==> src/rtl/serial_word_cmp.sv <==
// serial_word_cmp: serial N-bit magnitude/equality comparator.
// Consumes one {a, b} bit pair per accepted handshake, accumulates an
// equal / greater / less verdict plus a mismatch count, and emits a
// one-cycle res_valid strobe when the WIDTH-th bit has been accepted.
// Optional build macro: SERIAL_CMP_MSB_FIRST_EN (bits arrive MSB first,
// first difference decides). Default build: LSB first, last difference wins.
module serial_word_cmp #(
  parameter int WIDTH = 8,
  parameter int CNT_W = $clog2(WIDTH + 1)
) (
  input  logic             clk,
  input  logic             rst_n,
  input  logic             start,
  input  logic             in_valid,
  output logic             in_ready,
  input  logic             a,
  input  logic             b,
  output logic             res_valid,
  output logic             eq,
  output logic             gt,
  output logic             lt,
  output logic [CNT_W-1:0] mism_cnt,
  output logic             busy
);

  typedef enum logic [1:0] {
    S_IDLE  = 2'd0,
    S_SHIFT = 2'd1,
    S_DONE  = 2'd2
  } state_t;

  localparam logic [CNT_W-1:0] LAST_IDX = CNT_W'(WIDTH - 1);
  localparam logic [CNT_W-1:0] MAX_CNT  = CNT_W'(WIDTH);
  localparam logic [CNT_W-1:0] ONE      = CNT_W'(1);

  state_t           state_q, state_d;
  logic [CNT_W-1:0] bit_cnt_q, bit_cnt_d;
  logic [CNT_W-1:0] mism_cnt_q, mism_cnt_d;
  logic             dec_gt_q, dec_gt_d;   // pending decision while shifting
  logic             dec_lt_q, dec_lt_d;
  logic             eq_q, eq_d;           // final verdict, held until next start
  logic             gt_q, gt_d;
  logic             lt_q, lt_d;
  logic             bit_e;

  // Per-bit equality term of the presented pair.
  assign bit_e = ~(a ^ b);

  // Next-state and accumulator update for the word-level comparison.
  always_comb begin
    state_d    = state_q;
    bit_cnt_d  = bit_cnt_q;
    mism_cnt_d = mism_cnt_q;
    dec_gt_d   = dec_gt_q;
    dec_lt_d   = dec_lt_q;
    eq_d       = eq_q;
    gt_d       = gt_q;
    lt_d       = lt_q;

    case (state_q)
      S_IDLE: begin
        if (start) begin
          state_d    = S_SHIFT;
          bit_cnt_d  = '0;
          mism_cnt_d = '0;
          dec_gt_d   = 1'b0;
          dec_lt_d   = 1'b0;
          eq_d       = 1'b0;
          gt_d       = 1'b0;
          lt_d       = 1'b0;
        end
      end

      S_SHIFT: begin
        if (start) begin
          // Abort: restart the word, the bit presented this cycle is dropped.
          bit_cnt_d  = '0;
          mism_cnt_d = '0;
          dec_gt_d   = 1'b0;
          dec_lt_d   = 1'b0;
          eq_d       = 1'b0;
          gt_d       = 1'b0;
          lt_d       = 1'b0;
        end else if (in_valid) begin
          if (!bit_e && (mism_cnt_q < MAX_CNT)) begin
            mism_cnt_d = mism_cnt_q + ONE;
          end
`ifdef SERIAL_CMP_MSB_FIRST_EN
          // MSB first: the first difference is the most significant one.
          if (!bit_e && !dec_gt_q && !dec_lt_q) begin
            dec_gt_d = a;
            dec_lt_d = ~a;
          end
`else
          // LSB first: every later difference is more significant.
          if (!bit_e) begin
            dec_gt_d = a;
            dec_lt_d = ~a;
          end
`endif
          if (bit_cnt_q == LAST_IDX) begin
            bit_cnt_d = '0;
            state_d   = S_DONE;
            eq_d      = (mism_cnt_d == '0);
            gt_d      = dec_gt_d;
            lt_d      = dec_lt_d;
          end else begin
            bit_cnt_d = bit_cnt_q + ONE;
          end
        end
      end

      S_DONE: begin
        // start is ignored here; the strobe always completes.
        state_d = S_IDLE;
      end

      default: begin
        state_d = S_IDLE;
      end
    endcase
  end

  // State and accumulator registers; reset discards any partial word.
  always_ff @(posedge clk or negedge rst_n) begin
    if (!rst_n) begin
      state_q    <= S_IDLE;
      bit_cnt_q  <= '0;
      mism_cnt_q <= '0;
      dec_gt_q   <= 1'b0;
      dec_lt_q   <= 1'b0;
      eq_q       <= 1'b0;
      gt_q       <= 1'b0;
      lt_q       <= 1'b0;
    end else begin
      state_q    <= state_d;
      bit_cnt_q  <= bit_cnt_d;
      mism_cnt_q <= mism_cnt_d;
      dec_gt_q   <= dec_gt_d;
      dec_lt_q   <= dec_lt_d;
      eq_q       <= eq_d;
      gt_q       <= gt_d;
      lt_q       <= lt_d;
    end
  end

  // Handshake and status outputs decode the registered state only.
  assign in_ready  = (state_q == S_SHIFT);
  assign busy      = (state_q != S_IDLE);
  assign res_valid = (state_q == S_DONE);
  assign eq        = eq_q;
  assign gt        = gt_q;
  assign lt        = lt_q;
  assign mism_cnt  = mism_cnt_q;

endmodule

==> config.mk <==
export PLATFORM = asap7
export DESIGN_NAME = serial_word_cmp
export DESIGN_NICKNAME = d
export VERILOG_FILES = /design/src/rtl/serial_word_cmp.sv
export SDC_FILE = /design/constraint.sdc
export NUM_CORES = 1
export LEC_CHECK = 0
export CAP_MARGIN = 20
export CELL_PAD_IN_SITES_DETAIL_PLACEMENT = 1
export CELL_PAD_IN_SITES_GLOBAL_PLACEMENT = 2
export CORE_MARGIN = 1.5
export CORE_UTILIZATION = 40
export CORNER = TC
export CTS_CLUSTER_DIAMETER = 40
export DETAILED_ROUTE_END_ITERATION = 8
export DONT_BUFFER_PORTS = 1
export HOLD_SLACK_MARGIN = 3.0
export PLACE_DENSITY = 0.75
export REMOVE_ABC_BUFFERS = 1
export SLEW_MARGIN = 30
export SYNTH_ARGS = -nofsm -noshare
export SYNTH_HDL_FRONTEND = slang
export SYNTH_SLANG_ARGS = --single-unit
export TNS_END_PERCENT = 1
==> constraint.sdc <==
# times in ps, capacitances in fF
create_clock -name clk -period 300 [get_ports clk]
set_input_delay 30 -clock clk [delete_from_list [all_inputs] [get_ports clk]]
set_output_delay 30 -clock clk [all_outputs]
set_load 1 [all_outputs]
==> asap7_excerpts/config.mk <==
# Excerpt of asap7/config.mk
# A value set with ?= is a default, which the design's own settings replace.
export DONT_USE_CELLS          = *x1p*_ASAP7* *xp*_ASAP7*
export DONT_USE_CELLS          += SDF* ICG*
export IO_PLACER_H             ?= M4
export IO_PLACER_V             ?= M5
export MIN_ROUTING_LAYER       ?= M2
export MIN_CLK_ROUTING_LAYER   ?= M4
export MAX_ROUTING_LAYER       ?= M7
==> asap7_excerpts/tech.lef <==
# Excerpt of asap7/lef/asap7_tech_1x_201209.lef
LAYER M1
  TYPE ROUTING ;
  DIRECTION VERTICAL ;
  PITCH 0.036 ;
  WIDTH 0.018 ;
END M1
LAYER M2
  TYPE ROUTING ;
  DIRECTION HORIZONTAL ;
  WIDTH 0.018 ;
  PITCH 0.045 0.036 ;
END M2
LAYER M3
  TYPE ROUTING ;
  DIRECTION VERTICAL ;
  PITCH 0.036 ;
  WIDTH 0.018 ;
END M3
LAYER M4
  TYPE ROUTING ;
  DIRECTION HORIZONTAL ;
  PITCH 0.048 ;
  WIDTH 0.024 ;
END M4
LAYER M5
  TYPE ROUTING ;
  DIRECTION VERTICAL ;
  PITCH 0.048 ;
  WIDTH 0.024 ;
END M5
LAYER M6
  TYPE ROUTING ;
  DIRECTION HORIZONTAL ;
  PITCH 0.064 ;
  WIDTH 0.032 ;
END M6
LAYER M7
  TYPE ROUTING ;
  DIRECTION VERTICAL ;
  PITCH 0.064 ;
  WIDTH 0.032 ;
  TYPE ROUTING ;
  DIRECTION VERTICAL ;
END M7
# Excerpt of asap7/lef/asap7sc7p5t_28_R_1x_220121a.lef
SITE asap7sc7p5t
  CLASS CORE ;
  SIZE 0.054 BY 0.270 ;
END asap7sc7p5t
==> asap7_excerpts/setRC.tcl <==
# Excerpt of asap7/setRC.tcl
# kohm/um and fF/um, for estimates until the routed wires are extracted.
set_layer_rc -layer M2 -resistance 4.62311E-02 -capacitance 1.84542E-01
set_layer_rc -layer M3 -resistance 3.63251E-02 -capacitance 1.53955E-01
set_layer_rc -layer M4 -resistance 2.03083E-02 -capacitance 1.89434E-01
set_layer_rc -layer M5 -resistance 1.93005E-02 -capacitance 1.71593E-01
set_layer_rc -layer M6 -resistance 1.18619E-02 -capacitance 1.76146E-01
set_layer_rc -layer M7 -resistance 1.25311E-02 -capacitance 1.47030E-01
set_wire_rc -signal -resistance 3.23151E-02 -capacitance 1.73323E-01
set_wire_rc -clock -resistance 5.13971E-02 -capacitance 1.44549E-01
==> asap7_excerpts/cells.lib <==
/* Excerpt of the cell library that the flow read, with its values unchanged. Cells: for some kinds
   of gate, the type with the most instances after synthesis of run 1. It also covers part of the
   worst setup path after layout of run 1. Delay tables are given for some arcs of that path, cut to
   the rows and columns near its slews and loads. Of an arc's conditions, only those that set its
   delay on the path are kept. Units and nominal conditions, the same in each file, are given once.
   Everything else is left out. */
/* asap7/lib/NLDM/asap7sc7p5t_INVBUF_RVT_TT_nldm_220122.lib.gz */
library (asap7sc7p5t_INVBUF_RVT_TT_nldm_211120) {
  delay_model : table_lookup;
  capacitive_load_unit (1,ff);
  leakage_power_unit : "1pW";
  time_unit : "1ps";
  voltage_unit : "1V";
  nom_temperature : 25;
  nom_voltage : 0.7;
  operating_conditions (PVT_0P7V_25C) {
    process : 1;
    temperature : 25;
    voltage : 0.7;
  }
  cell (INVx1_ASAP7_75t_R) {
    area : 0.04374;
    leakage_power () {
      value : 51.1588;
    }
    pin (Y) {
      direction : output;
      function : "!A";
    }
    pin (A) {
      direction : input;
      capacitance : 0.619928;
    }
  }
}
/* asap7/lib/NLDM/asap7sc7p5t_OA_RVT_TT_nldm_211120.lib.gz */
library (asap7sc7p5t_OA_RVT_TT_nldm_211120) {
  lu_table_template (delay_template_7x7_x1) {
    variable_1 : input_net_transition;
    variable_2 : total_output_net_capacitance;
  }
  cell (OA21x2_ASAP7_75t_R) {
    area : 0.10206;
    leakage_power () {
      value : 177.822;
    }
    pin (Y) {
      direction : output;
      function : "(A1 * B) + (A2 * B)";
    }
    pin (A1) {
      direction : input;
      capacitance : 0.554684;
    }
    pin (A2) {
      direction : input;
      capacitance : 0.584891;
    }
    pin (B) {
      direction : input;
      capacitance : 0.572654;
    }
  }
  cell (OAI21x1_ASAP7_75t_R) {
    area : 0.11664;
    pin (Y) {
      direction : output;
      function : "(!A1 * !A2) + (!B)";
      timing () {
        related_pin : "B";
        timing_sense : negative_unate;
        timing_type : combinational;
        when : "(!A1 * A2)";
        cell_rise (delay_template_7x7_x1) {
          index_1 ("20, 40, 80");
          index_2 ("0.72, 1.44, 2.88");
          values ( \
            "10.0604, 12.2765, 15.8883", \
            "13.3827, 16.5399, 21.5145", \
            "17.9001, 22.2885, 29.1687" \
          );
        }
      }
    }
    pin (A1) {
      direction : input;
      capacitance : 1.1124;
    }
    pin (A2) {
      direction : input;
      capacitance : 0.952497;
    }
    pin (B) {
      direction : input;
      capacitance : 1.25069;
    }
  }
}
/* asap7/lib/NLDM/asap7sc7p5t_SEQ_RVT_TT_nldm_220123.lib */
library (asap7sc7p5t_SEQ_RVT_TT_nldm_220123) {
  lu_table_template (delay_template_7x7) {
    variable_1 : input_net_transition;
    variable_2 : total_output_net_capacitance;
  }
  cell (DFFASRHQNx1_ASAP7_75t_R) {
    area : 0.37908;
    leakage_power () {
      value : 288.555;
    }
    pin (QN) {
      direction : output;
      function : "IQN";
      timing () {
        related_pin : "CLK";
        timing_sense : non_unate;
        timing_type : rising_edge;
        cell_fall (delay_template_7x7) {
          index_1 ("20, 40, 80");
          index_2 ("2.88, 5.76");
          values ( \
            "72.3062, 85.7377", \
            "77.9739, 91.4094", \
            "86.1947, 99.6339" \
          );
        }
      }
    }
    pin (CLK) {
      direction : input;
      capacitance : 0.462899;
    }
    pin (D) {
      direction : input;
      capacitance : 0.561679;
    }
    pin (RESETN) {
      direction : input;
      capacitance : 0.73979;
    }
    pin (SETN) {
      direction : input;
      capacitance : 1.07945;
    }
    ff (IQN,IQNN) {
      clear : "!SETN";
      clocked_on : "CLK";
      next_state : "!D";
      preset : "!RESETN";
    }
  }
}
/* asap7/lib/NLDM/asap7sc7p5t_SIMPLE_RVT_TT_nldm_211120.lib.gz */
library (asap7sc7p5t_SIMPLE_RVT_TT_nldm_211120) {
  lu_table_template (delay_template_7x7_x1) {
    variable_1 : input_net_transition;
    variable_2 : total_output_net_capacitance;
  }
  cell (OR2x2_ASAP7_75t_R) {
    area : 0.08748;
    pin (Y) {
      direction : output;
      function : "(A) + (B)";
      timing () {
        related_pin : "B";
        timing_sense : positive_unate;
        timing_type : combinational;
        cell_fall (delay_template_7x7_x1) {
          index_1 ("20, 40, 80");
          index_2 ("2.88, 5.76, 11.52");
          values ( \
            "30.7461, 36.4453, 46.491", \
            "36.7419, 42.4701, 52.54", \
            "45.286, 51.1951, 61.4608" \
          );
        }
      }
    }
    pin (A) {
      direction : input;
      capacitance : 0.506717;
    }
    pin (B) {
      direction : input;
      capacitance : 0.520764;
    }
  }
  cell (OR3x1_ASAP7_75t_R) {
    area : 0.08748;
    pin (Y) {
      direction : output;
      function : "(A) + (B) + (C)";
      timing () {
        related_pin : "A";
        timing_sense : positive_unate;
        timing_type : combinational;
        cell_fall (delay_template_7x7_x1) {
          index_1 ("20, 40, 80, 160");
          index_2 ("0.72, 1.44, 2.88, 5.76");
          values ( \
            "29.6559, 33.2429, 39.1567, 49.4658", \
            "35.1281, 38.7962, 44.7739, 55.0552", \
            "43.2963, 47.0516, 53.1983, 63.8639", \
            "55.0486, 59.0514, 65.3853, 75.8466" \
          );
        }
      }
    }
    pin (A) {
      direction : input;
      capacitance : 0.591509;
    }
    pin (B) {
      direction : input;
      capacitance : 0.553062;
    }
    pin (C) {
      direction : input;
      capacitance : 0.553348;
    }
  }
  cell (OR5x1_ASAP7_75t_R) {
    area : 0.11664;
    pin (Y) {
      direction : output;
      function : "(A) + (B) + (C) + (D) + (E)";
      timing () {
        related_pin : "D";
        timing_sense : positive_unate;
        timing_type : combinational;
        cell_fall (delay_template_7x7_x1) {
          index_1 ("10, 20");
          index_2 ("0.72, 1.44, 2.88");
          values ( \
            "45.8259, 50.3696, 57.6235", \
            "47.8468, 52.3726, 59.6515" \
          );
        }
      }
    }
    pin (A) {
      direction : input;
      capacitance : 0.516661;
    }
    pin (B) {
      direction : input;
      capacitance : 0.469667;
    }
    pin (C) {
      direction : input;
      capacitance : 0.468006;
    }
    pin (D) {
      direction : input;
      capacitance : 0.468636;
    }
    pin (E) {
      direction : input;
      capacitance : 0.505944;
    }
  }
}
# Use of the excerpt's cells after synthesis of run 1
[synth_cell_usage] cell_type="INVx1" n=19 total_area_um2=0.831
[synth_cell_usage] cell_type="DFFASRHQNx1" n=15 total_area_um2=5.686
[synth_cell_usage] cell_type="OA21x2" n=8 total_area_um2=0.816
[synth_cell_usage] cell_type="OAI21x1" n=5 total_area_um2=0.583
[synth_cell_usage] cell_type="OR5x1" n=5 total_area_um2=0.583
[synth_cell_usage] cell_type="OR3x1" n=3 total_area_um2=0.262
[synth_cell_usage] cell_type="OR2x2" n=2 total_area_um2=0.175
[synth_cell_usage] cell_type="types not in the excerpt (18)" n=39 total_area_um2=4.082
[synth_cell_usage] cell_type="total" n=96 total_area_um2=13.020

# Cell delays on the worst setup path of the routed design of run 1
# With extracted wires. A load is pins plus wire; the timer also models wire resistance, so a delay can differ from the table's value at that load.
[layout_path_start] path_type="reg2reg" launch_clk_at_ps=43.5
[layout_arcs] cell_type="DFFASRHQNx1" arc="CLK -> QN" edges="rise -> fall" wire_delay_in_ps=0.0 input_slew_ps=27.3 fanout=6 output_load_fF=4.80 cell_delay_ps=83.1 t_out_ps=126.6
[layout_arcs] cell_type="OR3x1" arc="A -> Y" edges="fall -> fall" wire_delay_in_ps=0.4 input_slew_ps=53.3 fanout=4 output_load_fF=2.84 cell_delay_ps=47.3 t_out_ps=174.3
[layout_arcs] cell_type="OR2x2" arc="B -> Y" edges="fall -> fall" wire_delay_in_ps=0.2 input_slew_ps=27.3 fanout=5 output_load_fF=3.53 cell_delay_ps=34.1 t_out_ps=208.6
[layout_arcs] cell_type="OR5x1" arc="D -> Y" edges="fall -> fall" wire_delay_in_ps=0.2 input_slew_ps=18.9 fanout=1 output_load_fF=1.34 cell_delay_ps=51.5 t_out_ps=260.3
[layout_arcs] cell_type="OAI21x1" arc="B -> Y" edges="fall -> rise" wire_delay_in_ps=0.1 input_slew_ps=20.8 fanout=1 output_load_fF=0.69 cell_delay_ps=10.1 t_out_ps=270.5
[layout_path_end] t_arrival_ps=270.5 required_ps=328.5 setup_slack_ps=57.9

==> reports/results.txt, run 1 <==
Clk pwr share = 25.9%
Vias = 912
DRC violations left = 0
Largest net degree at the start of global routing = 16
Routed wire length = 282 um
FMAX = 4.13 GHz
Total gr overflow = 0
Row count = 20
Die Ht = 8.71 um
RSZ-0062 raised after global routing = no
Global-route wire length before repair = 441 um
Core area = 30.6 sq um
N_diodes = 0
HPWL after DPL = 217 um
DR WL/cell = 1.78 um
Clock sinks = 15
WL M4 = 18 um
Final ANT Viol Nets = 0
CTS Buf Count = 3
Die width = 8.71 um
Post-synth top area cell = DFFASRHQNx1
Leading post-synthesis cells by cell area = DFFASRHQNx1 44%, INVx1 6.4%, OA21x2 6.3%
Synth top area share = 43.7%
Fin. max-slew vios = 0
Number of synthesized register bits = 15
Worst slew pin tran = 69.7 ps
Reg power frac = 44.3%
Cells after Synth = 96
Root buffer cell = BUFx2
Status = finished, final reports clean
Initial Util = 42.5%
Clock H-tree levels = 1
Switch Pwr = 45.6 uW
CTS tree = built
WP data arrival = 271 ps
Die footprint = 75.8 sq um
1st-pass router iterations = 3
Synthesized area = 13.0 sq um
Worst-path fanout max = 6
Vias per cell = 5.77
Post-route minimum period = 242 ps
Gpl congestion = 0.486
Seq/Total Area, Yosys = 43.7%
Post-CTS setup buffers = 0
Peak supply drop = 0.00352 V
Setup Viol. Count Final = 0
Count of buffers from port buffering = 0
Util after Layout = 50.1%
Deepest clock path buffer count = 2
DR iter-0 viols = 17
Share of cells above drive strength 1 = 28.8%
Comb pwr share = 29.8%
Clk_skew = 3.19 ps
Crit. End Element = register
Wire length on M3 = 139 um
Crit path required time = 328 ps
CTS clk-pin slew, worst paths = 27 ps
Fillers = 226
Hold WC Path Type = in2reg
M2 Wirelength = 113 um
Synth-to-Final Area Change = 17.8%
Maxcap violations = 0
Worst Path Class, Setup = reg2reg
Yosys cell types = 25
CTS resizes = 0
Final Hold Vio Count = 0
TNS Setup = 0 ps
Max transition margin = 78.2%
Avg Cell Area, Syn = 0.136 sq um
Top Layer Used = M5
Nets = 125
Cell count after placement = 148
Hold-critical path depth = 2
Period utilisation layout = 80.7%
GRT Overall Usage = 4.67%
Vias in the first global route = 917
Leakage = 0.00990 uW
Crit path launch type = register
I/O pin total = 16
Worst-Skew Late Latency = 44 ps
Power Dens Cells = 8200 nW/um^2
Fin cells = 158
Synth warn = 1
Switching Share = 36.2%
Worst R2R Path Depth = 4
Internal cell power = 80.2 uW
==> kinds of logic after synthesis <==
group	count (synthesis)	synth area share (%)
flops	15	43.7
buf+inv	23	8.96
simple gates	28	20.3
xor+xnor	1	1.23
fa+ha+maj	2	2.02
compound gates	26	23.5
other cells	1	0.336
==> power groups by stage <==
| stage | Combinational [uW] | Sequential, uW | Clock (uW) |
|---|---|---|---|
| floorplan | 31.2 | 56.1 | 0 |
| global placement | 34.1 | 56.7 | 0 |
| detailed placement | 34.6 | 57.2 | 0 |
| CTS | 37.1 | 55.8 | 33.8 |
| global route | 39.4 | 56.4 | 35.3 |
| finish | 37.5 | 55.7 | 32.6 |
==> state kept, by name, indices dropped and copies added (netlist names) <==
| register | count |
|---|---|
| gt | 1 |
| dec_lt_q | 1 |
| dec_gt_q | 1 |
| lt | 1 |
| state_q | 2 |
| mism_cnt | 4 |
| bit_cnt_q | 4 |
| eq | 1 |
==> cell usage after synthesis <==
master / number
BUFx4f: 1
AND2x2: 2
INVx2: 1
OR2x2: 2
TIEHIx1: 1
AO31x2: 2
BUFx3: 1
OR3x1: 3
INVx1: 19
NAND2x1: 6
DFFASRHQNx1: 15
OA21x2: 8
OR4x1: 1
AO21x1: 4
AOI22x1: 1
NOR2x1: 3
AND3x1: 4
BUFx2: 1
OR5x1: 5
AND4x1: 2
MAJx2: 2
XOR2x2: 1
OA211x2: 5
AO32x1: 1
OAI21x1: 5
==> through the flow <==
step                worst slack (ps)  cell area, sq um  power (uW)  hold slack (ps)
finish                          57.9              15.3         126             9.81
global route                    52.0              15.3         131             8.25
CTS                             57.9              15.2         127             3.04
floorplan                       36.4              13.4        87.2             8.84
detailed placement              54.6              14.6        91.8             9.13
global placement                58.1              14.6        90.8             9.17
==> routing by layer <==
layer | vias up | track usage, %
M7 | - | 0
M1 | 358 | -
M6 | 0 | 0
M2 | 509 | 9.95
M4 | 11 | 1.65
M3 | 34 | 9.07
M5 | 0 | 2.11
==> worst max-delay path, cell delays in order, from the launching register on <==
cell and delay [ps]:
DFFASRHQNx1 83, OR3x1 47, OR2x2 34, OR5x1 51, OAI21x1 10
==> final timing paths <==
check                        startpoint          end  slack, ps
max                        bit_cnt_q[0]           eq         58
min                               start           gt         10
max reg2reg                bit_cnt_q[0]           eq         58
min reg2reg                 mism_cnt[2]  mism_cnt[2]         55
max in group asynchronous         rst_n           gt        258
min in group asynchronous         rst_n   state_q[1]         19
==> placed cells by master (no fill, tap or decap), types with 2 or more instances in the layout <==
cell         netlist  layout
NAND2x1            6       6
MAJx2              2       2
AO31x2             2       2
OAI21x1            5       5
AND2x2             2       2
OR2x2              2       2
AND3x1             4       4
TIEHIx1            1      15
DFFASRHQNx1       15      15
OA211x2            5       5
OR3x1              3       3
AND4x1             2       2
BUFx2              1      10
OR5x1              5       5
OA21x2             8       8
INVx1             19      19
NOR2x1             3       3
AO21x1             4       4
==> cell type report <==
class	count	area, sq um	share of cell area (%)
inverters	20	0.889	5.80
multi-input cells	57	6.12	39.9
clock buffers	4	0.292	1.90
tie cells	15	0.656	4.28
repair buffers	7	0.525	3.42
well taps	40	1.17	7.60
flip-flops and latches	15	5.69	37.1
==> timing repair <==
| action | 4_1_cts | 5_1_grt |
|---|---|---|
| hold buffers | 4 | 2 |
| endpoints found under the hold margin | 20 | 3 |
| setup endpoints to repair | 0 | 0 |
Power figures use the tool's default switching activity.
==> inputs of run 2 (changes only) <==
Settings changed: CORE_UTILIZATION 40 to 36, PLACE_DENSITY 0.75 to 0.71.
Clock period 300 ps to 200 ps, I/O delays scaled along.
==> run 2 against run 1 <==
The flow now finishes with violations (setup timing); fmax up 13%; worst hold slack lost 0.66 ps; sequential power is 41% higher; flip-flop and latch count unchanged; critical path type unchanged; critical endpoint is now bit_cnt_q[0].
==> reports/results.txt, run 2 (same netlist as run 1, synthesis figures left out) <==
Clock sinks = 15
CTS Buf Count = 3
Reg2reg start = state_q[0]
Row count = 21
WL M4 = 29 um
Worst path max stage delay = 75 ps
Worst-Skew Late Latency = 43 ps
Crit. End Element = register
Fin. max-slew vios = 0
Total gr overflow = 0
Deepest clock path buffer count = 2
Failing checks = setup timing
Wire length on M3 = 148 um
GRT Overall Usage = 4.90%
Worst-path fanout max = 7
Period utilisation layout = 107%
Startpoint of the worst hold path = b
Gpl congestion = 0.474
Max transition margin = 78.8%
Core area = 34.0 sq um
Hold Crit Endpoint = gt
Status = complete, but fails checks
Hold WC Path Type = in2reg
Power Dens Cells = 12200 nW/um^2
DR WL/cell = 1.72 um
Worst R2R Path Depth = 4
FMAX = 4.66 GHz
Largest net degree at the start of global routing = 16
Most common cell after layout, fill and taps aside = BUFx3
Clock H-tree levels = 1
Die footprint = 81.2 sq um
Multi-input logic area = 6.25 sq um
Crit path launch type = register
Initial Util = 38.3%
CP max-delay cell = DFFASRHQNx1
RSZ-0062 raised after global routing = yes
DR iter-0 viols = 35
Peak supply drop = 0.00285 V
Root buffer cell = BUFx2
Routed wire length = 308 um
Maxcap violations = 0
I/O pin total = 16
Die width = 9.01 um
M2 Wirelength = 123 um
Global-route wire length before repair = 494 um
R2R Path End = bit_cnt_q[0]
Vias per cell = 5.85
Vias = 1047
CTS clk-pin slew, worst paths = 28 ps
Setup Viol. Count Final = 17
Most frequent cells in the layout = 17 x BUFx3, 16 x INVx1, 15 x DFFASRHQNx1, 15 x TIEHIx1, 10 x BUFx2
Worst path cell trace = OR4x1 > BUFx3 > NAND2x1 > OA21x2
1st-pass router iterations = 2
Vias in the first global route = 1021
Fillers = 252
Crit path buf inv count = 1
Final Hold Vio Count = 0
Count of buffers from port buffering = 0
Reg-to-reg slack, setup = -15 ps
Cell family with most CP delay = flip-flops
DRC violations left = 0
Register Area = 5.69 sq um
Final ANT Viol Nets = 0
WP data arrival = 243 ps
Share of cells above drive strength 1 = 43.1%
Top Layer Used = M5
Crit path required time = 228 ps
Worst slew pin tran = 68.0 ps
Clk_skew = 2.86 ps
Post-route minimum period = 215 ps
N_diodes = 0
Synth-to-Final Area Change = 33.5%
Hold-critical path depth = 3
Final worst slack = -14.6 ps
HPWL after DPL = 232 um
Nets = 144
Worst Path Class, Setup = reg2reg
TNS Setup = -92.6 ps
CTS tree = built
Die Ht = 9.01 um
Util after Layout = 51.1%
Leakage = 0.0140 uW
run 2: changes by cell type in the layout (fill, tap and decap cells not counted), sizes merged:
cell | previous run | this run
BUF | 11 | 30
run 2: per-stage QoR:
step / total power (uW) / hold WS [ps] / std cells / cell area [sq um] / setup slack (ps)
6_report: 212 / 9.15 / 179 / 17.4 / -14.6
2_1_floorplan: 131 / -1.16 / 107 / 13.4 / -63.6
3_3_place_gp: 153 / -0.704 / 166 / 16.1 / -15.6
5_1_grt: 221 / 6.12 / 179 / 17.4 / -19.1
4_1_cts: 209 / 6.60 / 178 / 17.1 / -15.8
3_5_place_dp: 154 / -0.795 / 166 / 16.1 / -20.8
run 2: worst max path at each step:
stage / from / end / slack [ps] / cells past startpoint
4_1_cts: state_q[0] / bit_cnt_q[0] / -16 / 4
2_1_floorplan: state_q[1] / mism_cnt[2] / -64 / 4
6_report: state_q[0] / bit_cnt_q[0] / -15 / 4
3_5_place_dp: state_q[0] / bit_cnt_q[3] / -21 / 4
5_1_grt: state_q[0] / bit_cnt_q[0] / -19 / 4
3_3_place_gp: state_q[0] / bit_cnt_q[3] / -16 / 4
run 2: layout make-up:
| cell class | count | area share, % |
|---|---|---|
| tie | 15 | 3.78 |
| inverter | 20 | 5.37 |
| multi-input combinational | 57 | 36.0 |
| sequential | 15 | 32.7 |
| clock buffer | 4 | 1.68 |
| tap | 42 | 7.05 |
| timing repair buffer | 26 | 13.4 |
run 2: worst register-to-register path, stage delays in order, from the launching register on:
cell and delay (ps):
DFFASRHQNx1 75, OR4x1 61, BUFx3 30, NAND2x1 11, OA21x2 23
run 2: per-layer routing:
layer  up-vias  global-route usage [%]
M6           0                       0
M5           0                    1.29
M7           -                       0
M1         396                       -
M4           7                    2.22
M3          57                    9.71
M2         587                    10.7
run 2: what timing repair did:
action	in CTS	in global routing
gates cloned	0	0
resized for setup	6	3
setup buffers	2	1
endpoints found under the hold margin	20	0
endpoints found under the setup margin	16	18
hold buffers	6	0
pin swaps	11	4
run 2: where the power goes:
part	internal [uW]	switching [uW]	total, uW
clock	20.4	29.3	49.7
combinational	45.8	38.3	84.2
sequential	71.4	6.89	78.3
==> inputs of run 3 (changes only) <==
Settings changed: CORE_MARGIN 1.5 to 0.75.
==> run 3 against run 2 <==
The flow still finishes with violations (setup timing); routed wire length shrank 9.4%; flip-flop and latch count is the same; first-iteration DRC count shrank 77%; via count shrank 3.6%; clock power shrank 2%; clock skew grew 0.11 ps; fmax grew 3.0%; global-route usage grew 1.6 points; register-to-register slack gained 6 ps; critical path type unchanged; largest cell class unchanged; largest power group unchanged.
==> reports/results.txt, run 3 (same netlist as run 1, synthesis figures left out) <==
Status = complete, but fails checks
Failing checks = setup timing
Root buffer cell = BUFx2
Deepest clock path buffer count = 2
Hold WC Path Type = in2reg
Cell count after placement = 168
Routed wire length = 279 um
Die width = 7.51 um
Most frequent cells in the layout = 18 x BUFx3, 17 x INVx1, 15 x DFFASRHQNx1, 15 x TIEHIx1, 11 x BUFx2
M3 Use GR = 13.3%
Leakage = 0.0137 uW
1st-pass router iterations = 3
WP data arrival = 236 ps
Setup Viol. Count Final = 9
Fin. max-slew vios = 0
CTS tree = built
Util after Layout = 48.9%
Worst slew pin tran = 66.3 ps
Share of cells above drive strength 1 = 43.8%
Gpl congestion = 0.487
Maxcap violations = 0
Total gr overflow = 0
DR iter-0 viols = 8
GRT Overall Usage = 6.55%
Count of buffers from port buffering = 0
Clk_skew = 2.96 ps
Crit path launch type = register
Period utilisation layout = 104%
Final worst slack = -8.25 ps
Vias in the first global route = 1024
CTS Buf Count = 3
Worst-path fanout max = 7
Core area = 35.6 sq um
DR WL/cell = 1.54 um
Power Dens Cells = 12000 nW/um^2
N_diodes = 0
Vias = 1009
I/O pin total = 16
Largest net degree at the start of global routing = 16
Die Ht = 7.51 um
Global-route wire length before repair = 466 um
Final Hold Slack = 8.39 ps
Synth-to-Final Area Change = 33.6%
Max transition margin = 79.3%
Fin cells = 181
RSZ-0062 raised after global routing = yes
Vias per cell = 5.57
Most common cell after layout, fill and taps aside = BUFx3
Initial Util = 36.6%
Clock H-tree levels = 1
FMAX = 4.80 GHz
Final ANT Viol Nets = 0
Gr busiest metal = M2
Worst-Skew Late Latency = 43 ps
CTS clk-pin slew, worst paths = 27 ps
Row count = 22
Crit path required time = 227 ps
Final Hold Vio Count = 0
Nets = 144
Routing usage on M2 = 14.6%
Post-route minimum period = 208 ps
Worst Path Class, Setup = reg2reg
Die footprint = 56.4 sq um
Crit. End Element = register
HPWL after DPL = 223 um
DRC violations left = 0
Peak supply drop = 0.00267 V
M4 Use GR = 1.83%
Clock sinks = 15
-- run 3: worst paths after layout --
kind	cells after the start	start	slack [ps]	to
min in group asynchronous	3	rst_n	9	bit_cnt_q[0]
max	4	state_q[0]	-8	bit_cnt_q[0]
min reg2reg	1	lt	55	lt
max in group asynchronous	3	rst_n	170	mism_cnt[2]
max reg2reg	4	state_q[0]	-8	bit_cnt_q[0]
min	3	in_valid	8	state_q[0]
-- run 3: area by class of cell --
| cell class | instances | area [sq um] |
|---|---|---|
| Tap cell | 44 | 1.28 |
| Clock buffer | 4 | 0.292 |
| Fill cell | 255 | 18.2 |
| Inverter | 20 | 0.919 |
| Timing Repair Buffer | 26 | 2.23 |
| Tie cell | 15 | 0.656 |
| Multi-Input combinational cell | 57 | 6.33 |
| Sequential cell | 15 | 5.69 |
-- run 3: power breakdown --
part	switching [uW]	internal, uW	leakage, uW	total [uW]
registers	5.57	71.4	0.00227	77.0
clock network	28.1	20.4	0.000273	48.5
logic	39.1	44.3	0.0112	83.5
-- run 3: timing repair --
item / in CTS / in global routing
pin swaps: 12 / 9
setup endpoints to repair: 16 / 17
endpoints found under the hold margin: 20 / 1
setup buffers: 2 / 0
resized for setup: 7 / 2
hold buffers: 6 / 1
-- run 3: stage by stage --
step | TNS, ps | setup slack [ps] | power, uW | area (sq um)
5_1_grt | -112 | -12.9 | 218 | 17.4
4_1_cts | -34.6 | -9.51 | 210 | 17.2
6_report | -22.2 | -8.25 | 209 | 17.4
2_1_floorplan | -363 | -63.6 | 131 | 13.4
3_5_place_dp | -224 | -23.0 | 157 | 16.1
3_3_place_gp | -188 | -18.8 | 155 | 16.1
-- run 3: metal layers --
metal	wire length (um)	part of all wire [%]
M2	115	41
M3	137	49
M4	20	7.2
M5	6	2.2
M6	0	0
M7	0	0
-- run 3: worst max-delay path, stage by stage, from the launching register on --
cell	delay, ps
DFFASRHQNx1	73
OR4x2	61
BUFx3	26
NAND2x1	11
OA21x2	22
